`src/rtl/lsu_pkg.sv`:
```
// Shared access-size encodings and controller state type for the load/store unit.
package lsu_pkg;
  localparam logic [1:0] SIZE_BYTE = 2'b00;
  localparam logic [1:0] SIZE_HALF = 2'b01;
  localparam logic [1:0] SIZE_WORD = 2'b10;

  typedef enum logic [1:0] {IDLE, RD, WR, RESP} lsu_state_t;
endpackage

```
`src/rtl/lsu_mem_ctrl_if.sv`:
```
// Execute-stage request/response handshake plus the data-memory port of the LSU.
interface lsu_mem_ctrl_if;
  logic        req_valid_i;
  logic        req_ready_o;
  logic        req_we_i;
  logic [31:0] req_addr_i;
  logic [31:0] req_wdata_i;
  logic [1:0]  req_size_i;
  logic        req_unsigned_i;
  logic        rsp_valid_o;
  logic [31:0] rsp_rdata_o;
  logic        rsp_err_o;
  logic [31:0] daddr_o;
  logic [31:0] dwdata_o;
  logic [31:0] drdata_i;
  logic [1:0]  dsize_o;
  logic        drd_o;
  logic        dwr_o;
  logic [3:0]  dbe_o;

  modport slave (
    input  req_valid_i, req_we_i, req_addr_i, req_wdata_i, req_size_i,
           req_unsigned_i, drdata_i,
    output req_ready_o, rsp_valid_o, rsp_rdata_o, rsp_err_o, daddr_o,
           dwdata_o, dsize_o, drd_o, dwr_o, dbe_o
  );

  modport master (
    output req_valid_i, req_we_i, req_addr_i, req_wdata_i, req_size_i,
           req_unsigned_i, drdata_i,
    input  req_ready_o, rsp_valid_o, rsp_rdata_o, rsp_err_o, daddr_o,
           dwdata_o, dsize_o, drd_o, dwr_o, dbe_o
  );
endinterface

```
`src/rtl/lsu_align.sv`:
```
// Byte-lane logic: enables, store placement, RMW merge, load extraction, alignment check.
module lsu_align
  import lsu_pkg::*;
(
  input  logic [1:0]  size,
  input  logic [1:0]  off,
  input  logic [31:0] wdata,
  input  logic [31:0] old_word,
  input  logic        uns,
  output logic [3:0]  be,
  output logic [31:0] lane_data,
  output logic [31:0] merged,
  output logic [31:0] load_data,
  output logic        misaligned
);
  logic [7:0]  byte_v;
  logic [15:0] half_v;

  always_comb begin
    be         = '0;
    lane_data  = wdata;
    misaligned = 1'b0;
    case (size)
      SIZE_BYTE: begin
        be        = 4'b0001 << off;
        lane_data = {4{wdata[7:0]}};
      end
      SIZE_HALF: begin
        be         = 4'b0011 << off;
        lane_data  = {2{wdata[15:0]}};
        misaligned = off[0];
      end
      SIZE_WORD: begin
        be         = 4'hF;
        misaligned = (off != 2'b00);
      end
      default: misaligned = 1'b1;
    endcase

    merged = old_word;
    for (int unsigned i = 0; i < 4; i++) begin
      if (be[i]) merged[8*i +: 8] = lane_data[8*i +: 8];
    end

    byte_v = old_word[{off, 3'b000} +: 8];
    half_v = off[1] ? old_word[31:16] : old_word[15:0];
    case (size)
      SIZE_BYTE: load_data = uns ? {24'b0, byte_v} : {{24{byte_v[7]}}, byte_v};
      SIZE_HALF: load_data = uns ? {16'b0, half_v} : {{16{half_v[15]}}, half_v};
      default:   load_data = old_word;
    endcase
  end
endmodule

```
`src/rtl/lsu_mem_ctrl.sv`:
```
// Load/store initiator: one request at a time, word-indexed memory, RMW for sub-word stores.
module lsu_mem_ctrl
  import lsu_pkg::*;
#(
  parameter int unsigned RD_LAT = 0,
  parameter bit          RMW_EN = 1'b1
) (
  input  logic           clk_i,
  input  logic           reset_ni,
  lsu_mem_ctrl_if.slave  bus
);
  localparam logic [7:0] RD_LAST = 8'(RD_LAT);

  lsu_state_t  state, state_n;
  logic [7:0]  cnt;
  logic        we_q, uns_q, err_q;
  logic [1:0]  size_q, off_q, dsize_q;
  logic [31:0] wdata_q, daddr_q, dwdata_q, rdata_q;
  logic [3:0]  dbe_q;

  logic        idle, accept, rmw_sub, rd_last;
  logic [1:0]  a_size, a_off;
  logic [31:0] a_wdata;
  logic [3:0]  be;
  logic [31:0] lane_data, merged, load_data;
  logic        misaligned;

  assign idle    = (state == IDLE);
  assign accept  = idle && bus.req_valid_i;
  assign rmw_sub = RMW_EN && bus.req_we_i && (bus.req_size_i != SIZE_WORD);
  assign rd_last = (cnt == RD_LAST);

  // In IDLE the lane logic looks at the incoming request; afterwards at the captured one.
  assign a_size  = idle ? bus.req_size_i       : size_q;
  assign a_off   = idle ? bus.req_addr_i[1:0]  : off_q;
  assign a_wdata = idle ? bus.req_wdata_i      : wdata_q;

  lsu_align u_align (
    .size       (a_size),
    .off        (a_off),
    .wdata      (a_wdata),
    .old_word   (bus.drdata_i),
    .uns        (uns_q),
    .be         (be),
    .lane_data  (lane_data),
    .merged     (merged),
    .load_data  (load_data),
    .misaligned (misaligned)
  );

  always_comb begin
    state_n = state;
    case (state)
      IDLE: if (accept) begin
        if (misaligned)                    state_n = RESP;
        else if (!bus.req_we_i || rmw_sub) state_n = RD;
        else                               state_n = WR;
      end
      RD:      if (rd_last) state_n = we_q ? WR : RESP;
      WR:      state_n = RESP;
      RESP:    state_n = IDLE;
      default: state_n = IDLE;
    endcase

    bus.req_ready_o = idle;
    bus.rsp_valid_o = (state == RESP);
    bus.rsp_rdata_o = (state == RESP) ? rdata_q : '0;
    bus.rsp_err_o   = (state == RESP) && err_q;
    bus.drd_o       = (state == RD);
    bus.dwr_o       = (state == WR);
    bus.daddr_o     = daddr_q;
    bus.dwdata_o    = dwdata_q;
    bus.dsize_o     = dsize_q;
    bus.dbe_o       = dbe_q;
  end

  always_ff @(posedge clk_i or negedge reset_ni) begin
    if (!reset_ni) begin
      state    <= IDLE;
      cnt      <= '0;
      we_q     <= 1'b0;
      uns_q    <= 1'b0;
      err_q    <= 1'b0;
      size_q   <= SIZE_WORD;
      off_q    <= '0;
      wdata_q  <= '0;
      daddr_q  <= '0;
      dwdata_q <= '0;
      rdata_q  <= '0;
      dsize_q  <= SIZE_WORD;
      dbe_q    <= '0;
    end else begin
      state <= state_n;
      if (accept) begin
        we_q     <= bus.req_we_i;
        uns_q    <= bus.req_unsigned_i;
        size_q   <= bus.req_size_i;
        off_q    <= bus.req_addr_i[1:0];
        wdata_q  <= bus.req_wdata_i;
        daddr_q  <= {2'b00, bus.req_addr_i[31:2]};
        dsize_q  <= rmw_sub ? SIZE_WORD : bus.req_size_i;
        dbe_q    <= rmw_sub ? 4'hF : be;
        dwdata_q <= lane_data;
        err_q    <= misaligned;
        rdata_q  <= '0;
        cnt      <= '0;
      end
      if (state == RD) begin
        cnt <= cnt + 8'd1;
        if (rd_last) begin
          if (we_q) dwdata_q <= merged;
          else      rdata_q  <= load_data;
        end
      end
    end
  end
endmodule

```
`src/flat_wrapper.sv`:
```
// flat-port wrapper written by rule: the top's interface ports become plain ports
module lsu_mem_ctrl_flat import lsu_pkg::*;
#(
  parameter int unsigned RD_LAT = 0,
  parameter bit          RMW_EN = 1'b1
)
  (clk_i, reset_ni, bus_req_valid_i, bus_req_we_i, bus_req_addr_i, bus_req_wdata_i, bus_req_size_i, bus_req_unsigned_i, bus_drdata_i, bus_req_ready_o, bus_rsp_valid_o, bus_rsp_rdata_o, bus_rsp_err_o, bus_daddr_o, bus_dwdata_o, bus_dsize_o, bus_drd_o, bus_dwr_o, bus_dbe_o);
  lsu_mem_ctrl_if bus_i ();
  input  logic clk_i;
  input  logic reset_ni;
  input wire logic [$bits(bus_i.req_valid_i)-1:0] bus_req_valid_i;
  input wire logic [$bits(bus_i.req_we_i)-1:0] bus_req_we_i;
  input wire logic [$bits(bus_i.req_addr_i)-1:0] bus_req_addr_i;
  input wire logic [$bits(bus_i.req_wdata_i)-1:0] bus_req_wdata_i;
  input wire logic [$bits(bus_i.req_size_i)-1:0] bus_req_size_i;
  input wire logic [$bits(bus_i.req_unsigned_i)-1:0] bus_req_unsigned_i;
  input wire logic [$bits(bus_i.drdata_i)-1:0] bus_drdata_i;
  output wire logic [$bits(bus_i.req_ready_o)-1:0] bus_req_ready_o;
  output wire logic [$bits(bus_i.rsp_valid_o)-1:0] bus_rsp_valid_o;
  output wire logic [$bits(bus_i.rsp_rdata_o)-1:0] bus_rsp_rdata_o;
  output wire logic [$bits(bus_i.rsp_err_o)-1:0] bus_rsp_err_o;
  output wire logic [$bits(bus_i.daddr_o)-1:0] bus_daddr_o;
  output wire logic [$bits(bus_i.dwdata_o)-1:0] bus_dwdata_o;
  output wire logic [$bits(bus_i.dsize_o)-1:0] bus_dsize_o;
  output wire logic [$bits(bus_i.drd_o)-1:0] bus_drd_o;
  output wire logic [$bits(bus_i.dwr_o)-1:0] bus_dwr_o;
  output wire logic [$bits(bus_i.dbe_o)-1:0] bus_dbe_o;
  assign bus_i.req_valid_i = bus_req_valid_i;
  assign bus_i.req_we_i = bus_req_we_i;
  assign bus_i.req_addr_i = bus_req_addr_i;
  assign bus_i.req_wdata_i = bus_req_wdata_i;
  assign bus_i.req_size_i = bus_req_size_i;
  assign bus_i.req_unsigned_i = bus_req_unsigned_i;
  assign bus_i.drdata_i = bus_drdata_i;
  assign bus_req_ready_o = bus_i.req_ready_o;
  assign bus_rsp_valid_o = bus_i.rsp_valid_o;
  assign bus_rsp_rdata_o = bus_i.rsp_rdata_o;
  assign bus_rsp_err_o = bus_i.rsp_err_o;
  assign bus_daddr_o = bus_i.daddr_o;
  assign bus_dwdata_o = bus_i.dwdata_o;
  assign bus_dsize_o = bus_i.dsize_o;
  assign bus_drd_o = bus_i.drd_o;
  assign bus_dwr_o = bus_i.dwr_o;
  assign bus_dbe_o = bus_i.dbe_o;
  lsu_mem_ctrl #(.RD_LAT(RD_LAT), .RMW_EN(RMW_EN)) u_core (.clk_i(clk_i), .reset_ni(reset_ni), .bus(bus_i));
endmodule
```
`config.mk`:
```
export PLATFORM = asap7
export DESIGN_NAME = lsu_mem_ctrl_flat
export DESIGN_NICKNAME = d
export VERILOG_FILES = /design/src/rtl/lsu_pkg.sv /design/src/rtl/lsu_mem_ctrl_if.sv /design/src/rtl/lsu_align.sv /design/src/rtl/lsu_mem_ctrl.sv /design/src/flat_wrapper.sv
export SDC_FILE = /design/constraint.sdc
export NUM_CORES = 1
export LEC_CHECK = 0
export ABC_AREA = 1
export BUFFER_PORTS_ARGS = -buffer_cell BUFx2_ASAP7_75t_R
export CAP_MARGIN = 15
export CORE_ASPECT_RATIO = 0.8
export CORE_MARGIN = 0.5
export CORE_UTILIZATION = 40
export CORNER = BC
export CTS_BUF_LIST = BUFx4_ASAP7_75t_R
export CTS_CLUSTER_SIZE = 20
export DETAILED_ROUTE_END_ITERATION = 16
export PLACE_DENSITY = 0.69
export SLEW_MARGIN = 20
export SYNTH_ARGS = -nofsm -noshare
export SYNTH_HDL_FRONTEND = slang
export SYNTH_HIERARCHICAL = 1
export SYNTH_MINIMUM_KEEP_SIZE = 0
export SYNTH_SLANG_ARGS = --single-unit
```
`constraint.sdc`:
```
# times in ps, capacitances in fF
create_clock -name clk_i -period 663 [get_ports clk_i]
set_input_delay 33.15 -clock clk_i [delete_from_list [all_inputs] [get_ports clk_i]]
set_output_delay 33.15 -clock clk_i [all_outputs]
set_load 2 [all_outputs]
```
==> Implementation_results.wiki, run 1 <==
{| class="wikitable"
! Metric !! Value
|-
| Worst min path class || input pin to flip-flop
|-
| Growth of design area from synthesis to finish || 20.9%
|-
| Post-cts sizing count || 0
|-
| Final Total Pwr || 0.583 mW
|-
| Sink Count || 149
|-
| Drt pass-1 iters || 5
|-
| Leakage power of the design || 107 nW
|-
| Minimum clock period || 438 ps
|-
| Layer with the highest usage after global routing || M2
|-
| Clock tree from TritonCTS || done
|-
| Maximum ir drop on the vdd rail || 0.00150 V
|-
| Root Buffer Master || BUFx4_ASAP7_75t_R
|-
| Placed wire-length estimate after detailed placement || 2730 um
|-
| Most frequent cells in the layout || BUFx2_ASAP7_75t_R, NOR2x1_ASAP7_75t_R, INVx1_ASAP7_75t_R
|-
| Number of register bits inferred by synthesis || 149
|-
| Type of the worst setup path || flip-flop to flip-flop
|-
| Number of max-cap violations || 0
|-
| Fill cells || 2047
|-
| M2 demand-to-capacity share in global routing || 0.282
|-
| Final-report setup violation count || 0
|-
| Total count of hold-check failures in the final report || 0
|-
| Latest clock arrival within the worst-skew pair || 59 ps
|-
| Total setup buffers inserted after CTS || 0
|-
| PwrDens || between 3000 and 4000 nW/um^2
|-
| Required time of the worst setup path || just over 700 ps
|-
| GR Util M4 || 0.0269
|-
| CP Capture Type || flip-flop
|-
| RSZ-0062 raised after global routing || no
|-
| Power dissipated by switching net loads || approximately 0.19 mW
|-
| Post-route antenna net violation count || 0
|-
| Share of cells above drive strength 1 || 0.280
|-
| Post-Synthesis Mean Instance Area || 0.124 um^2
|-
| Core Rows || 65
|-
| Commonest non-fill, non-tap cell in the layout || BUFx2_ASAP7_75t_R
|-
| Launching element type of the critical path || flip-flop
|-
| CP most frequent cell || NOR2x1_ASAP7_75t_R
|-
| Max Transition Viols Final || 0
|-
| Number of global-route vias before repair || 11100
|-
| Critical-path top delay cell || DFFASRHQNx1_ASAP7_75t_R
|-
| Initial drt markers || 335
|-
| Cell type with the highest aggregate area in the netlist || DFFASRHQNx1_ASAP7_75t_R
|-
| Share of flip-flops with an asynchronous set or reset after synthesis || 1.00
|-
| M3 Use GR || 0.196
|-
| Buffer and inverter count on the worst path || 3
|-
| Largest net degree at the start of global routing || ~140
|-
| Most used DFF post-synth || DFFASRHQNx1_ASAP7_75t_R
|-
| Cell area after synthesis || 156 um^2
|-
| Clock-pin slew of the registers on the worst-case setup and hold paths || around 19 ps
|-
| FMAX || 2280 MHz
|-
| Num ports || 210
|-
| Ant. Diodes || 0
|-
| Remaining Overflow, GRT || 0
|-
| Biggest area contributors in the synthesized netlist || DFFASRHQNx1_ASAP7_75t_R, NOR2x1_ASAP7_75t_R, OAI21x1_ASAP7_75t_R, AO21x1_ASAP7_75t_R, NAND2x1_ASAP7_75t_R
|-
| Largest stage delay, worst path || 74 ps
|-
| # nets final || 1809
|-
| Share of the cycle needed by the critical path after routing || 0.660
|-
| Setup TNS after final layout || 0 ps
|-
| Height of the die || ~19 um
|-
| Synth Warn # || 34
|-
| Data arrival time of the critical path || between 400 and 500 ps
|-
| Starting Density || 0.403
|-
| Number of port buffers || 207
|-
| Switching Fraction || 0.331
|-
| Number of levels the H-tree was split into || 4
|-
| First-pass GRT wire length || 5800 um
|-
| CTS max path bufs || 2
|-
| Width of the die || 23.1 um
|-
| Aggregate routed wire length || 3810 um
|-
| Full die area || around 430 um^2
|-
| Share of synthesized area occupied by flip-flops and latches || 0.362
|-
| Global routing usage summed across all routing layers || 0.108
|-
| Worst Max-Slew Pin Slew || 223 ps
|-
| Proportion of power drawn by the clock network || 0.360
|-
| Result of the run || finished clean
|-
| Worst Clk Skew || 4.58 ps
|-
| Gp weighted congestion || 0.597
|-
| Vias post-DR || roughly 12000
|-
| Remaining design rule violation count || 0
|-
| Cell family with most CP delay || simple AND/OR/NAND/NOR gates
|-
| Max-slew headroom || 0.302
|-
| Post-Syn Instances || around 1300
|-
| DR WL/cell || 2.06 um
|-
| Library cells used by synthesis || 33
|-
| Internal power component || just under 0.4 mW
|-
| Cell Chain, Critical Path || AND2x2 > BUFx3 > NOR2x1 > AO21x1 > INVx1 > NOR2x1 > AO21x1 > NAND2x2 > OAI21x1 > INVx1 > NOR3x1 > NOR2x1 > NAND2x1
|-
| Combinational fraction of design power || 0.165
|-
| Number of vias per cell || 6.67
|-
| Critical-path maximum fanout || 73
|-
| Area fraction of the dominant cell type after synthesis || 0.362
|-
| Sequential power share || 0.475
|-
| Number of cells in the design after placement || 1654
|-
| Num CTS Buffers || 17
|-
| Core footprint || 387 um^2
|-
| Number of non-filler instances in the completed layout || approximately 1800
|}
==> worst reg2reg max path, stage delays in order (launching register included) <==
cell	delay, ps
DFFASRHQNx1_ASAP7_75t_R	74
AND2x2_ASAP7_75t_R	63
BUFx3_ASAP7_75t_R	72
NOR2x1_ASAP7_75t_R	69
AO21x1_ASAP7_75t_R	27
INVx1_ASAP7_75t_R	17
NOR2x1_ASAP7_75t_R	12
AO21x1_ASAP7_75t_R	27
NAND2x2_ASAP7_75t_R	15
OAI21x1_ASAP7_75t_R	11
INVx1_ASAP7_75t_R	12
NOR3x1_ASAP7_75t_R	12
NOR2x1_ASAP7_75t_R	15
NAND2x1_ASAP7_75t_R	7
==> stage by stage <==
step                      instance area [um^2]  worst slack [ps]  hold slack (ps)  utilization
after floorplan                            162               353             7.36            -
after global placement                     173               241             47.8        0.447
after detailed placement                   173               240             47.9        0.448
after CTS                                  187               235            0.504        0.485
after global routing                       188               216           0.0905        0.487
final                                      188               225             4.66        0.487
==> flip-flops by register name, summed over array words and instances (netlist names) <==
register,cells
u_core/cnt,8
u_core/state,2
u_core/bus.dsize_o,2
u_core/uns_q,1
u_core/we_q,1
u_core/wdata_q,32
u_core/size_q,2
u_core/err_q,1
u_core/bus.daddr_o,30
u_core/rdata_q,32
u_core/bus.dwdata_o,32
u_core/bus.dbe_o,4
u_core/off_q,2
==> power groups by stage <==
stage               clock (mW)  sequential (mW)  combinational, mW
finish                   0.210            0.277             0.0961
floorplan                    0            0.284             0.0413
global route             0.223            0.277              0.101
CTS                      0.214            0.277             0.0938
global placement             0            0.285             0.0735
detailed placement           0            0.285             0.0736
==> cell usage after synthesis (16+ instances only) <==
cell                     number
NOR2x1_ASAP7_75t_R          221
NAND3x1_ASAP7_75t_R          33
AO21x1_ASAP7_75t_R          134
AND2x2_ASAP7_75t_R           16
DFFASRHQNx1_ASAP7_75t_R     149
AND3x1_ASAP7_75t_R           47
OAI21x1_ASAP7_75t_R         123
NAND2x1_ASAP7_75t_R         132
NOR3x1_ASAP7_75t_R           33
INVx1_ASAP7_75t_R           195
BUFx2_ASAP7_75t_R            50
BUFx3_ASAP7_75t_R            16
OA21x2_ASAP7_75t_R           30
==> path summary, 6_finish.rpt <==
kind	slack [ps]	startpoint	endpoint	cells after the start
worst max-delay path	225	u_core/state[0]	u_core/bus.dwdata_o[22]	13
worst min-delay path	5	bus_drdata_i[29]	u_core/rdata_q[29]	5
worst max register to register	225	u_core/state[0]	u_core/bus.dwdata_o[22]	13
worst min register to register	48	u_core/bus.dbe_o[0]	u_core/bus.dbe_o[0]	2
max in group asynchronous	496	reset_ni	u_core/bus.dsize_o[1]	5
min in group asynchronous	12	reset_ni	u_core/rdata_q[22]	4
==> timing repair <==
action	CTS	global route
setup endpoints to repair	0	0
hold buffers	155	6
hold endpoints to repair	107	30
==> per-layer routing <==
metal	wire [um]	up-vias
M4	395	171
M7	0	-
M6	1	0
M3	1730	821
M5	129	2
M1	-	4667
M2	1550	6669
==> logic make-up after synthesis <==
| family | synth area share |
|---|---|
| flops | 0.362 |
| other cells | 0.000561 |
| simple gates | 0.310 |
| xor+xnor | 0.00103 |
| compound gates | 0.207 |
| buf+inv | 0.119 |
==> cell type report <==
class / count / area (um^2) / share of cell area
Multi-Input combinational cell: 805 / 81.0 / 0.430
Tie cell: 151 / 6.60 / 0.0350
Inverter: 203 / 9.14 / 0.0485
Tap cell: 130 / 3.79 / 0.0201
Sequential cell: 149 / 56.5 / 0.300
Clock inverter: 14 / 1.06 / 0.00565
Clock buffer: 18 / 1.84 / 0.00975
Timing Repair Buffer: 379 / 28.6 / 0.152
Power figures use the tool's default switching activity.
==> run 2, diff against run 1 <==
==> constraint.sdc (replaced) <==
# times in ps, capacitances in fF
create_clock -name clk_i -period 420 [get_ports clk_i]
set_input_delay 21 -clock clk_i [delete_from_list [all_inputs] [get_ports clk_i]]
set_output_delay 21 -clock clk_i [all_outputs]
set_load 2 [all_outputs]
==> run 2 against run 1 <==
Net effect: the flow now finishes with violations (slew limit); non-clock buffer count rose by 114; register-to-register slack got worse by 170 ps; flip-flop and latch count did not move; power rose by 62%; highest routed layer is now M5; count of clock-buffer cells in the layout fell by 1; hold slack got worse by 1.0 ps; via count rose by 4.6%; final cell count rose by 6.2%; critical path depth fell by 1; fmax rose by 21%; die area did not move.
==> Implementation_results.wiki, run 2 (same netlist as run 1, synthesis figures left out) <==
{| class="wikitable"
! Metric !! Value
|-
| Required time of the worst setup path || 478 ps (-239 ps)
|-
| Proportion of power drawn by the clock network || 0.367 (+0.007)
|-
| Worst reg2reg path endpoint || u_core/bus.dwdata_o[23]
|-
| Reg-to-Reg Start || u_core/state[1]
|-
| Critical-path top delay cell || DFFASRHQNx1_ASAP7_75t_R
|-
| Utilization after layout || 0.510 (+0.0223)
|-
| Most frequent cells in the layout || BUFx2_ASAP7_75t_R, NOR2x1_ASAP7_75t_R, INVx1_ASAP7_75t_R
|-
| Result of the run || finished with violations
|-
| Number of vias per cell || 6.57 (-1.5%)
|-
| Clock-pin slew of the registers on the worst-case setup and hold paths || 22 ps (+3 ps)
|-
| RSZ-0062 raised after global routing || no
|-
| Final WS setup || 58.0 ps (-167 ps)
|-
| Gp weighted congestion || 0.586 (-1.8%)
|-
| Ant. Diodes || 0 (unchanged)
|-
| Full die area || 430 um^2 (unchanged)
|-
| Share of cells above drive strength 1 || 0.325 (+0.0448)
|-
| Num ports || 210 (unchanged)
|-
| Worst hold slack || 3.65 ps (-1.02 ps)
|-
| Minimum clock period || 362 ps (-75.9 ps)
|-
| Global routing usage summed across all routing layers || 0.114 (+0.00653)
|-
| Setup TNS after final layout || 0 ps (unchanged)
|-
| # nets final || 1923 (+6.3%)
|-
| Hold wc startpoint || bus_drdata_i[24]
|-
| Largest net degree at the start of global routing || 105 (-23%)
|-
| Starting Density || 0.403 (unchanged)
|-
| Sink Count || 149 (unchanged)
|-
| Max Transition Viols Final || 22 (+22)
|-
| Width of the die || 23.1 um (unchanged)
|-
| Initial drt markers || 278 (-17%)
|-
| Core footprint || 387 um^2 (unchanged)
|-
| Maximum ir drop on the vdd rail || 0.00258 V (+72%)
|-
| Total count of hold-check failures in the final report || 0 (unchanged)
|-
| Number of global-route vias before repair || 11700 (+5.0%)
|-
| Core Rows || 65 (unchanged)
|-
| Worst min path class || input pin to flip-flop
|-
| DR WL/cell || 2.06 um (-0.24%)
|-
| Combinational fraction of design power || 0.171 (+0.006)
|-
| Aggregate routed wire length || 4030 um (+5.9%)
|-
| CP Capture Type || flip-flop
|-
| Drt pass-1 iters || 4 (-1)
|-
| Data arrival time of the critical path || 420 ps (-71 ps)
|-
| PwrDens || 4790 nW/um^2 (+55%)
|-
| Internal power component || 0.623 mW (+60%)
|-
| Largest stage delay, worst path || 71 ps (-3 ps)
|-
| Worst setup slack for register-to-register paths || 58 ps (-167 ps)
|-
| Pre-CTS setup slack || 67.4 ps (-172 ps)
|-
| Max-slew headroom || -0.0996 (-0.402)
|-
| Vias post-DR || 12900 (+4.6%)
|-
| R2R depth || 12 (-1)
|-
| Sequential power share || 0.462 (-0.013)
|-
| Area post-placement || 174 um^2 (+0.57%)
|-
| Worst Max-Slew Pin Slew || 352 ps (+129 ps)
|-
| Final-report setup violation count || 0 (unchanged)
|-
| Worst Hold Path Cells || 6 (+1)
|-
| Number of levels the H-tree was split into || 4 (unchanged)
|-
| First-pass GRT wire length || 6150 um (+6.0%)
|-
| Growth of design area from synthesis to finish || 26.4%
|-
| Violated checks || slew limit
|-
| Total setup buffers inserted after CTS || 0 (unchanged)
|-
| Cell Chain, Critical Path || AND2x2 > BUFx3 > NOR2x1 > AO21x1 > AND2x2 > AO21x1 > NAND2x1 > OAI21x1 > INVx1 > NOR3x1 > NOR2x1 > NAND2x1
|-
| CTS max path bufs || 2 (unchanged)
|-
| Remaining Overflow, GRT || 0 (unchanged)
|-
| Number of max-cap violations || 0 (unchanged)
|-
| Remaining design rule violation count || 0 (unchanged)
|-
| Post-route antenna net violation count || 0 (unchanged)
|-
| Switching Fraction || 0.340 (+0.00966)
|-
| Placed wire-length estimate after detailed placement || 2850 um (+4.2%)
|-
| Fill cells || 2033 (-0.68%)
|-
| Root Buffer Master || BUFx4_ASAP7_75t_R
|-
| FMAX || 2760 MHz (+21%)
|-
| Height of the die || 18.7 um (unchanged)
|-
| Total non-filler cell area in the finished layout || 197 um^2 (+4.6%)
|-
| Leakage power of the design || 117 nW (+9.1%)
|-
| Number of port buffers || 207 (unchanged)
|-
| CP Launch Point || u_core/state[1]
|-
| Share of the cycle needed by the critical path after routing || 0.862 (+0.201)
|-
| Power dissipated by switching net loads || 0.322 mW (+67%)
|-
| Critical-path maximum fanout || 68 (-6.8%)
|-
| Launching element type of the critical path || flip-flop
|-
| Latest clock arrival within the worst-skew pair || 59 ps (about the same)
|-
| Worst hold path endpoint || u_core/rdata_q[24]
|-
| Num CTS Buffers || 17 (unchanged)
|-
| Type of the worst setup path || flip-flop to flip-flop
|-
| Worst Clk Skew || 4.89 ps (+0.314 ps)
|-
| Commonest non-fill, non-tap cell in the layout || BUFx2_ASAP7_75t_R
|-
| Clock tree from TritonCTS || done
|}
## run 2: cell count changes in the layout (fill, tap and decap cells not counted)
cell / before / now
INVx5_ASAP7_75t_R: 3 / 7
INVx2_ASAP7_75t_R: 8 / 6
BUFx4_ASAP7_75t_R: 18 / 17
CKINVDCx6p67_ASAP7_75t_R: 0 / 1
BUFx2_ASAP7_75t_R: 367 / 471
BUFx12_ASAP7_75t_R: 1 / 0
BUFx6f_ASAP7_75t_R: 3 / 6
INVx4_ASAP7_75t_R: 7 / 5
BUFx16f_ASAP7_75t_R: 2 / 1
BUFx3_ASAP7_75t_R: 6 / 15
## run 2: metal layers
layer | wire length (um) | vias to the layer above | track usage | part of all wire
M1 | - | 4895 | - | -
M2 | 1610 | 7011 | 0.292 | 0.40
M3 | 1840 | 836 | 0.210 | 0.46
M4 | 448 | 155 | 0.0328 | 0.11
M5 | 132 | 0 | 0.0271 | 0.033
M6 | 0 | 0 | 0 | 0
M7 | 0 | - | 0 | 0
## run 2: power groups by stage
stage	clock network (mW)	registers [mW]	logic, mW
after global routing	0.365	0.437	0.170
after floorplan	0	0.449	0.0651
after detailed placement	0	0.450	0.117
after global placement	0	0.450	0.117
final	0.347	0.437	0.161
after CTS	0.349	0.437	0.158
## run 2: cell type report
class	count	area (um^2)	share of cell area
Timing Repair Buffer	493	36.8	0.187
Sequential cell	149	56.5	0.287
Tie cell	151	6.60	0.0335
Clock buffer	17	1.74	0.00880
Clock inverter	15	1.53	0.00777
Tap cell	130	3.79	0.0192
Inverter	203	9.14	0.0464
Multi-Input combinational cell	805	81.0	0.411
## run 2: through the flow
step	power, mW	std cells
4_1_cts	0.943	1956
6_report	0.945	1963
5_1_grt	0.971	1963
2_1_floorplan	0.514	1404
3_3_place_gp	0.567	1663
3_5_place_dp	0.568	1665
## run 2: how the worst max path moves through the flow
stage                         endpoint  slack [ps]  cells past startpoint
6_report       u_core/bus.dwdata_o[23]          58                     12
5_1_grt        u_core/bus.dwdata_o[21]          42                     13
4_1_cts        u_core/bus.dwdata_o[21]          63                     13
3_5_place_dp   u_core/bus.dwdata_o[21]          67                     13
3_3_place_gp   u_core/bus.dwdata_o[21]          71                     13
2_1_floorplan  u_core/bus.dwdata_o[14]         110                     16
## run 2: critical path, delay by kind of cell, from the launching register on
family                 cells  cell delay [ps]
AOI/OAI and AO/OA          3               55
DFF                        1               71
buffers and inverters      2               74
and+or+nand+nor            7              124
## run 2: timing repair
action,in CTS,in global routing
hold buffers,259,6
resized for setup,0,0
endpoints found under the hold margin,121,26
==> run 3, diff against run 2 <==
--- a/config.mk
+++ b/config.mk
@@ -6,7 +6,6 @@
 export NUM_CORES = 1
 export LEC_CHECK = 0
 export ABC_AREA = 1
-export BUFFER_PORTS_ARGS = -buffer_cell BUFx2_ASAP7_75t_R
 export CAP_MARGIN = 15
 export CORE_ASPECT_RATIO = 0.8
 export CORE_MARGIN = 0.5
@@ -15,7 +14,8 @@
 export CTS_BUF_LIST = BUFx4_ASAP7_75t_R
 export CTS_CLUSTER_SIZE = 20
 export DETAILED_ROUTE_END_ITERATION = 16
-export PLACE_DENSITY = 0.69
+export DONT_BUFFER_PORTS = 1
+export PLACE_DENSITY = 0.64
 export SLEW_MARGIN = 20
 export SYNTH_ARGS = -nofsm -noshare
 export SYNTH_HDL_FRONTEND = slang
==> run 3 against run 2 <==
Net effect: the flow now finishes without violations; power up 0.68%; register-to-register slack about the same; fmax is 0.22% higher; global-route usage is essentially flat; clock skew up 1.5 ps; critical path type unchanged; largest cell class unchanged.
==> Implementation_results.wiki, run 3 (same netlist as run 1, synthesis figures left out) <==
{| class="wikitable"
! Metric !! Value
|-
| Result of the run || finished clean
|-
| RSZ-0062 raised after global routing || no
|-
| Number of max-cap violations || 0 (unchanged)
|-
| Largest stage delay, worst path || 72 ps (about the same)
|-
| Sink Count || 149 (unchanged)
|-
| Growth of design area from synthesis to finish || 21.9%
|-
| Clock-pin slew of the registers on the worst-case setup and hold paths || 23 ps (+2 ps)
|-
| Worst min path class || input pin to asynchronous set/reset pin
|-
| Number of vias per cell || 6.77 (+3.1%)
|-
| Highest routing layer actually used || M5
|-
| Final-report setup violation count || 0 (unchanged)
|-
| Latest clock arrival within the worst-skew pair || 61 ps (+2 ps)
|-
| Number of levels the H-tree was split into || 4 (unchanged)
|-
| Fill cells || 1976 (-2.8%)
|-
| FMAX || 2770 MHz (+0.22%)
|-
| Max-slew headroom || 0.311 (+0.411)
|-
| Vias post-DR || 12600 (-2.2%)
|-
| Cell family with most CP delay || simple AND/OR/NAND/NOR gates
|-
| Number of port buffers || 0 (-100%)
|-
| Data arrival time of the critical path || 415 ps (-5 ps)
|-
| Leakage power of the design || 109 nW (-6.7%)
|-
| Setup TNS after final layout || 0 ps (unchanged)
|-
| Largest net degree at the start of global routing || 137 (+30%)
|-
| Multi-input logic area || 81.0 um^2 (unchanged)
|-
| Max Transition Viols Final || 0 (-100%)
|-
| Gp weighted congestion || 0.577 (-1.5%)
|-
| Drt pass-1 iters || 4 (unchanged)
|-
| Starting Density || 0.403 (unchanged)
|-
| Launching element type of the critical path || flip-flop
|-
| Initial drt markers || 322 (+16%)
|-
| Global routing usage summed across all routing layers || 0.115 (+0.000294)
|-
| Worst Max-Slew Pin Slew || 220 ps (-132 ps)
|-
| Root Buffer Master || BUFx4_ASAP7_75t_R
|-
| Remaining Overflow, GRT || 0 (unchanged)
|-
| Utilization after layout || 0.492 (-0.0181)
|-
| Buffer and inverter count on the worst path || 2 (unchanged)
|-
| Cell Chain, Critical Path || AND2x2 > BUFx3 > NOR2x1 > AO21x1 > AND2x2 > AO21x1 > NAND2x1 > OAI21x1 > INVx1 > NOR3x1 > NOR2x1 > NAND2x1
|-
| Critical-path top delay cell || DFFASRHQNx1_ASAP7_75t_R
|-
| PwrDens || 5000 nW/um^2 (+4.4%)
|-
| Minimum clock period || 361 ps (-0.785 ps)
|-
| Full die area || 430 um^2 (unchanged)
|-
| Number of global-route vias before repair || 11000 (-6.3%)
|-
| Ant. Diodes || 0 (unchanged)
|-
| Post-route M2 wirelength || 1580 um (-1.9%)
|-
| First-pass GRT wire length || 6080 um (-1.1%)
|-
| Critical-path maximum fanout || 59 (-13%)
|-
| Type of the worst setup path || flip-flop to flip-flop
|-
| DR WL/cell || 2.23 um (+8.7%)
|-
| Post-route antenna net violation count || 0 (unchanged)
|-
| Maximum ir drop on the vdd rail || 0.00242 V (-6.4%)
|-
| Placed wire-length estimate after detailed placement || 2710 um (-4.9%)
|-
| M3 wire length || 1950 um (+5.7%)
|-
| M4 Wirelength || 495 um (+10%)
|-
| Height of the die || 18.7 um (unchanged)
|-
| Final Total Pwr || 0.951 mW (+0.68%)
|-
| Num ports || 210 (unchanged)
|-
| Remaining design rule violation count || 0 (unchanged)
|-
| Clock tree from TritonCTS || done
|-
| Most frequent cells in the layout || BUFx2_ASAP7_75t_R, NOR2x1_ASAP7_75t_R, INVx1_ASAP7_75t_R
|-
| Num CTS Buffers || 17 (unchanged)
|-
| Share of the cycle needed by the critical path after routing || 0.860 (-0.00187)
|-
| Required time of the worst setup path || 474 ps (-5 ps)
|-
| CTS max path bufs || 2 (unchanged)
|-
| Commonest non-fill, non-tap cell in the layout || BUFx2_ASAP7_75t_R
|-
| Core Rows || 65 (unchanged)
|-
| Width of the die || 23.1 um (unchanged)
|-
| Total count of hold-check failures in the final report || 0 (unchanged)
|-
| Worst Clk Skew || 6.37 ps (+1.47 ps)
|-
| Aggregate routed wire length || 4160 um (+3.1%)
|-
| CP Capture Type || flip-flop
|-
| Core footprint || 387 um^2 (unchanged)
|-
| Seq. cell area || 56.5 um^2 (unchanged)
|-
| # nets final || 1823 (-5.2%)
|-
| Share of cells above drive strength 1 || 0.286 (-0.0390)
|}
[run 3: changes by cell type in the layout (fill, tap and decap cells not counted)]
cell                      change
BUFx3_ASAP7_75t_R             +1
BUFx8_ASAP7_75t_R             +1
INVx3_ASAP7_75t_R             -2
BUFx6f_ASAP7_75t_R            -5
BUFx2_ASAP7_75t_R            -97
CKINVDCx6p67_ASAP7_75t_R      +2
[run 3: what timing repair did]
action	in CTS	in global routing
hold buffers	298	77
hold endpoints to repair	290	44
setup buffers	0	0
[run 3: stage by stage]
| step | setup WS [ps] | instance area (um^2) | hold WS, ps | std cells |
|---|---|---|---|---|
| 2_1_floorplan | 110 | 162 | -4.79 | 1404 |
| 3_3_place_gp | 78.8 | 158 | 18.8 | 1454 |
| 3_5_place_dp | 73.4 | 159 | 19.4 | 1455 |
| 4_1_cts | 64.5 | 184 | -20.6 | 1785 |
| 5_1_grt | 47.5 | 190 | -0.757 | 1863 |
| 6_report | 58.8 | 190 | 2.86 | 1863 |
[run 3: where the power goes]
part	total [mW]	internal, mW	switching [mW]
Sequential	0.437	0.430	0.00699
Combinational	0.152	0.0692	0.0832
Clock	0.362	0.123	0.238
Total	0.951	0.622	0.328
[run 3: cell type report]
class / instances / share of cell area
clock buffer: 17 / 0.00913
clock inverter: 15 / 0.0110
inverter: 203 / 0.0481
multi-input combinational: 805 / 0.426
sequential: 149 / 0.297
tap: 130 / 0.0199
tie: 151 / 0.0347
timing repair buffer: 393 / 0.154
[run 3: worst reg2reg max path, stage delays in order (launching register included)]
cell	delay [ps]
DFFASRHQNx1_ASAP7_75t_R	72
AND2x2_ASAP7_75t_R	43
BUFx3_ASAP7_75t_R	66
NOR2x1_ASAP7_75t_R	41
AO21x1_ASAP7_75t_R	22
AND2x2_ASAP7_75t_R	16
AO21x1_ASAP7_75t_R	22
NAND2x1_ASAP7_75t_R	16
OAI21x1_ASAP7_75t_R	11
INVx1_ASAP7_75t_R	12
NOR3x1_ASAP7_75t_R	12
NOR2x1_ASAP7_75t_R	13
NAND2x1_ASAP7_75t_R	7
[run 3: path summary, 6_finish.rpt]
path,start,end,slack [ps],cells after the start
min reg2reg,u_core/size_q[0],u_core/size_q[0],51,2
max reg2reg,u_core/state[1],u_core/bus.dwdata_o[17],59,12
max,u_core/state[1],u_core/bus.dwdata_o[17],59,12
min,reset_ni,u_core/wdata_q[20],3,4
max in group asynchronous,reset_ni,u_core/size_q[1],306,5
min in group clk_i,bus_drdata_i[19],u_core/bus.dwdata_o[19],4,7
[run 3: layer usage]
metal	up-vias	GRT usage
M1	4695	-
M5	0	0.0271
M6	0	0
M3	861	0.213
M7	-	0
M2	6897	0.280
M4	166	0.0444
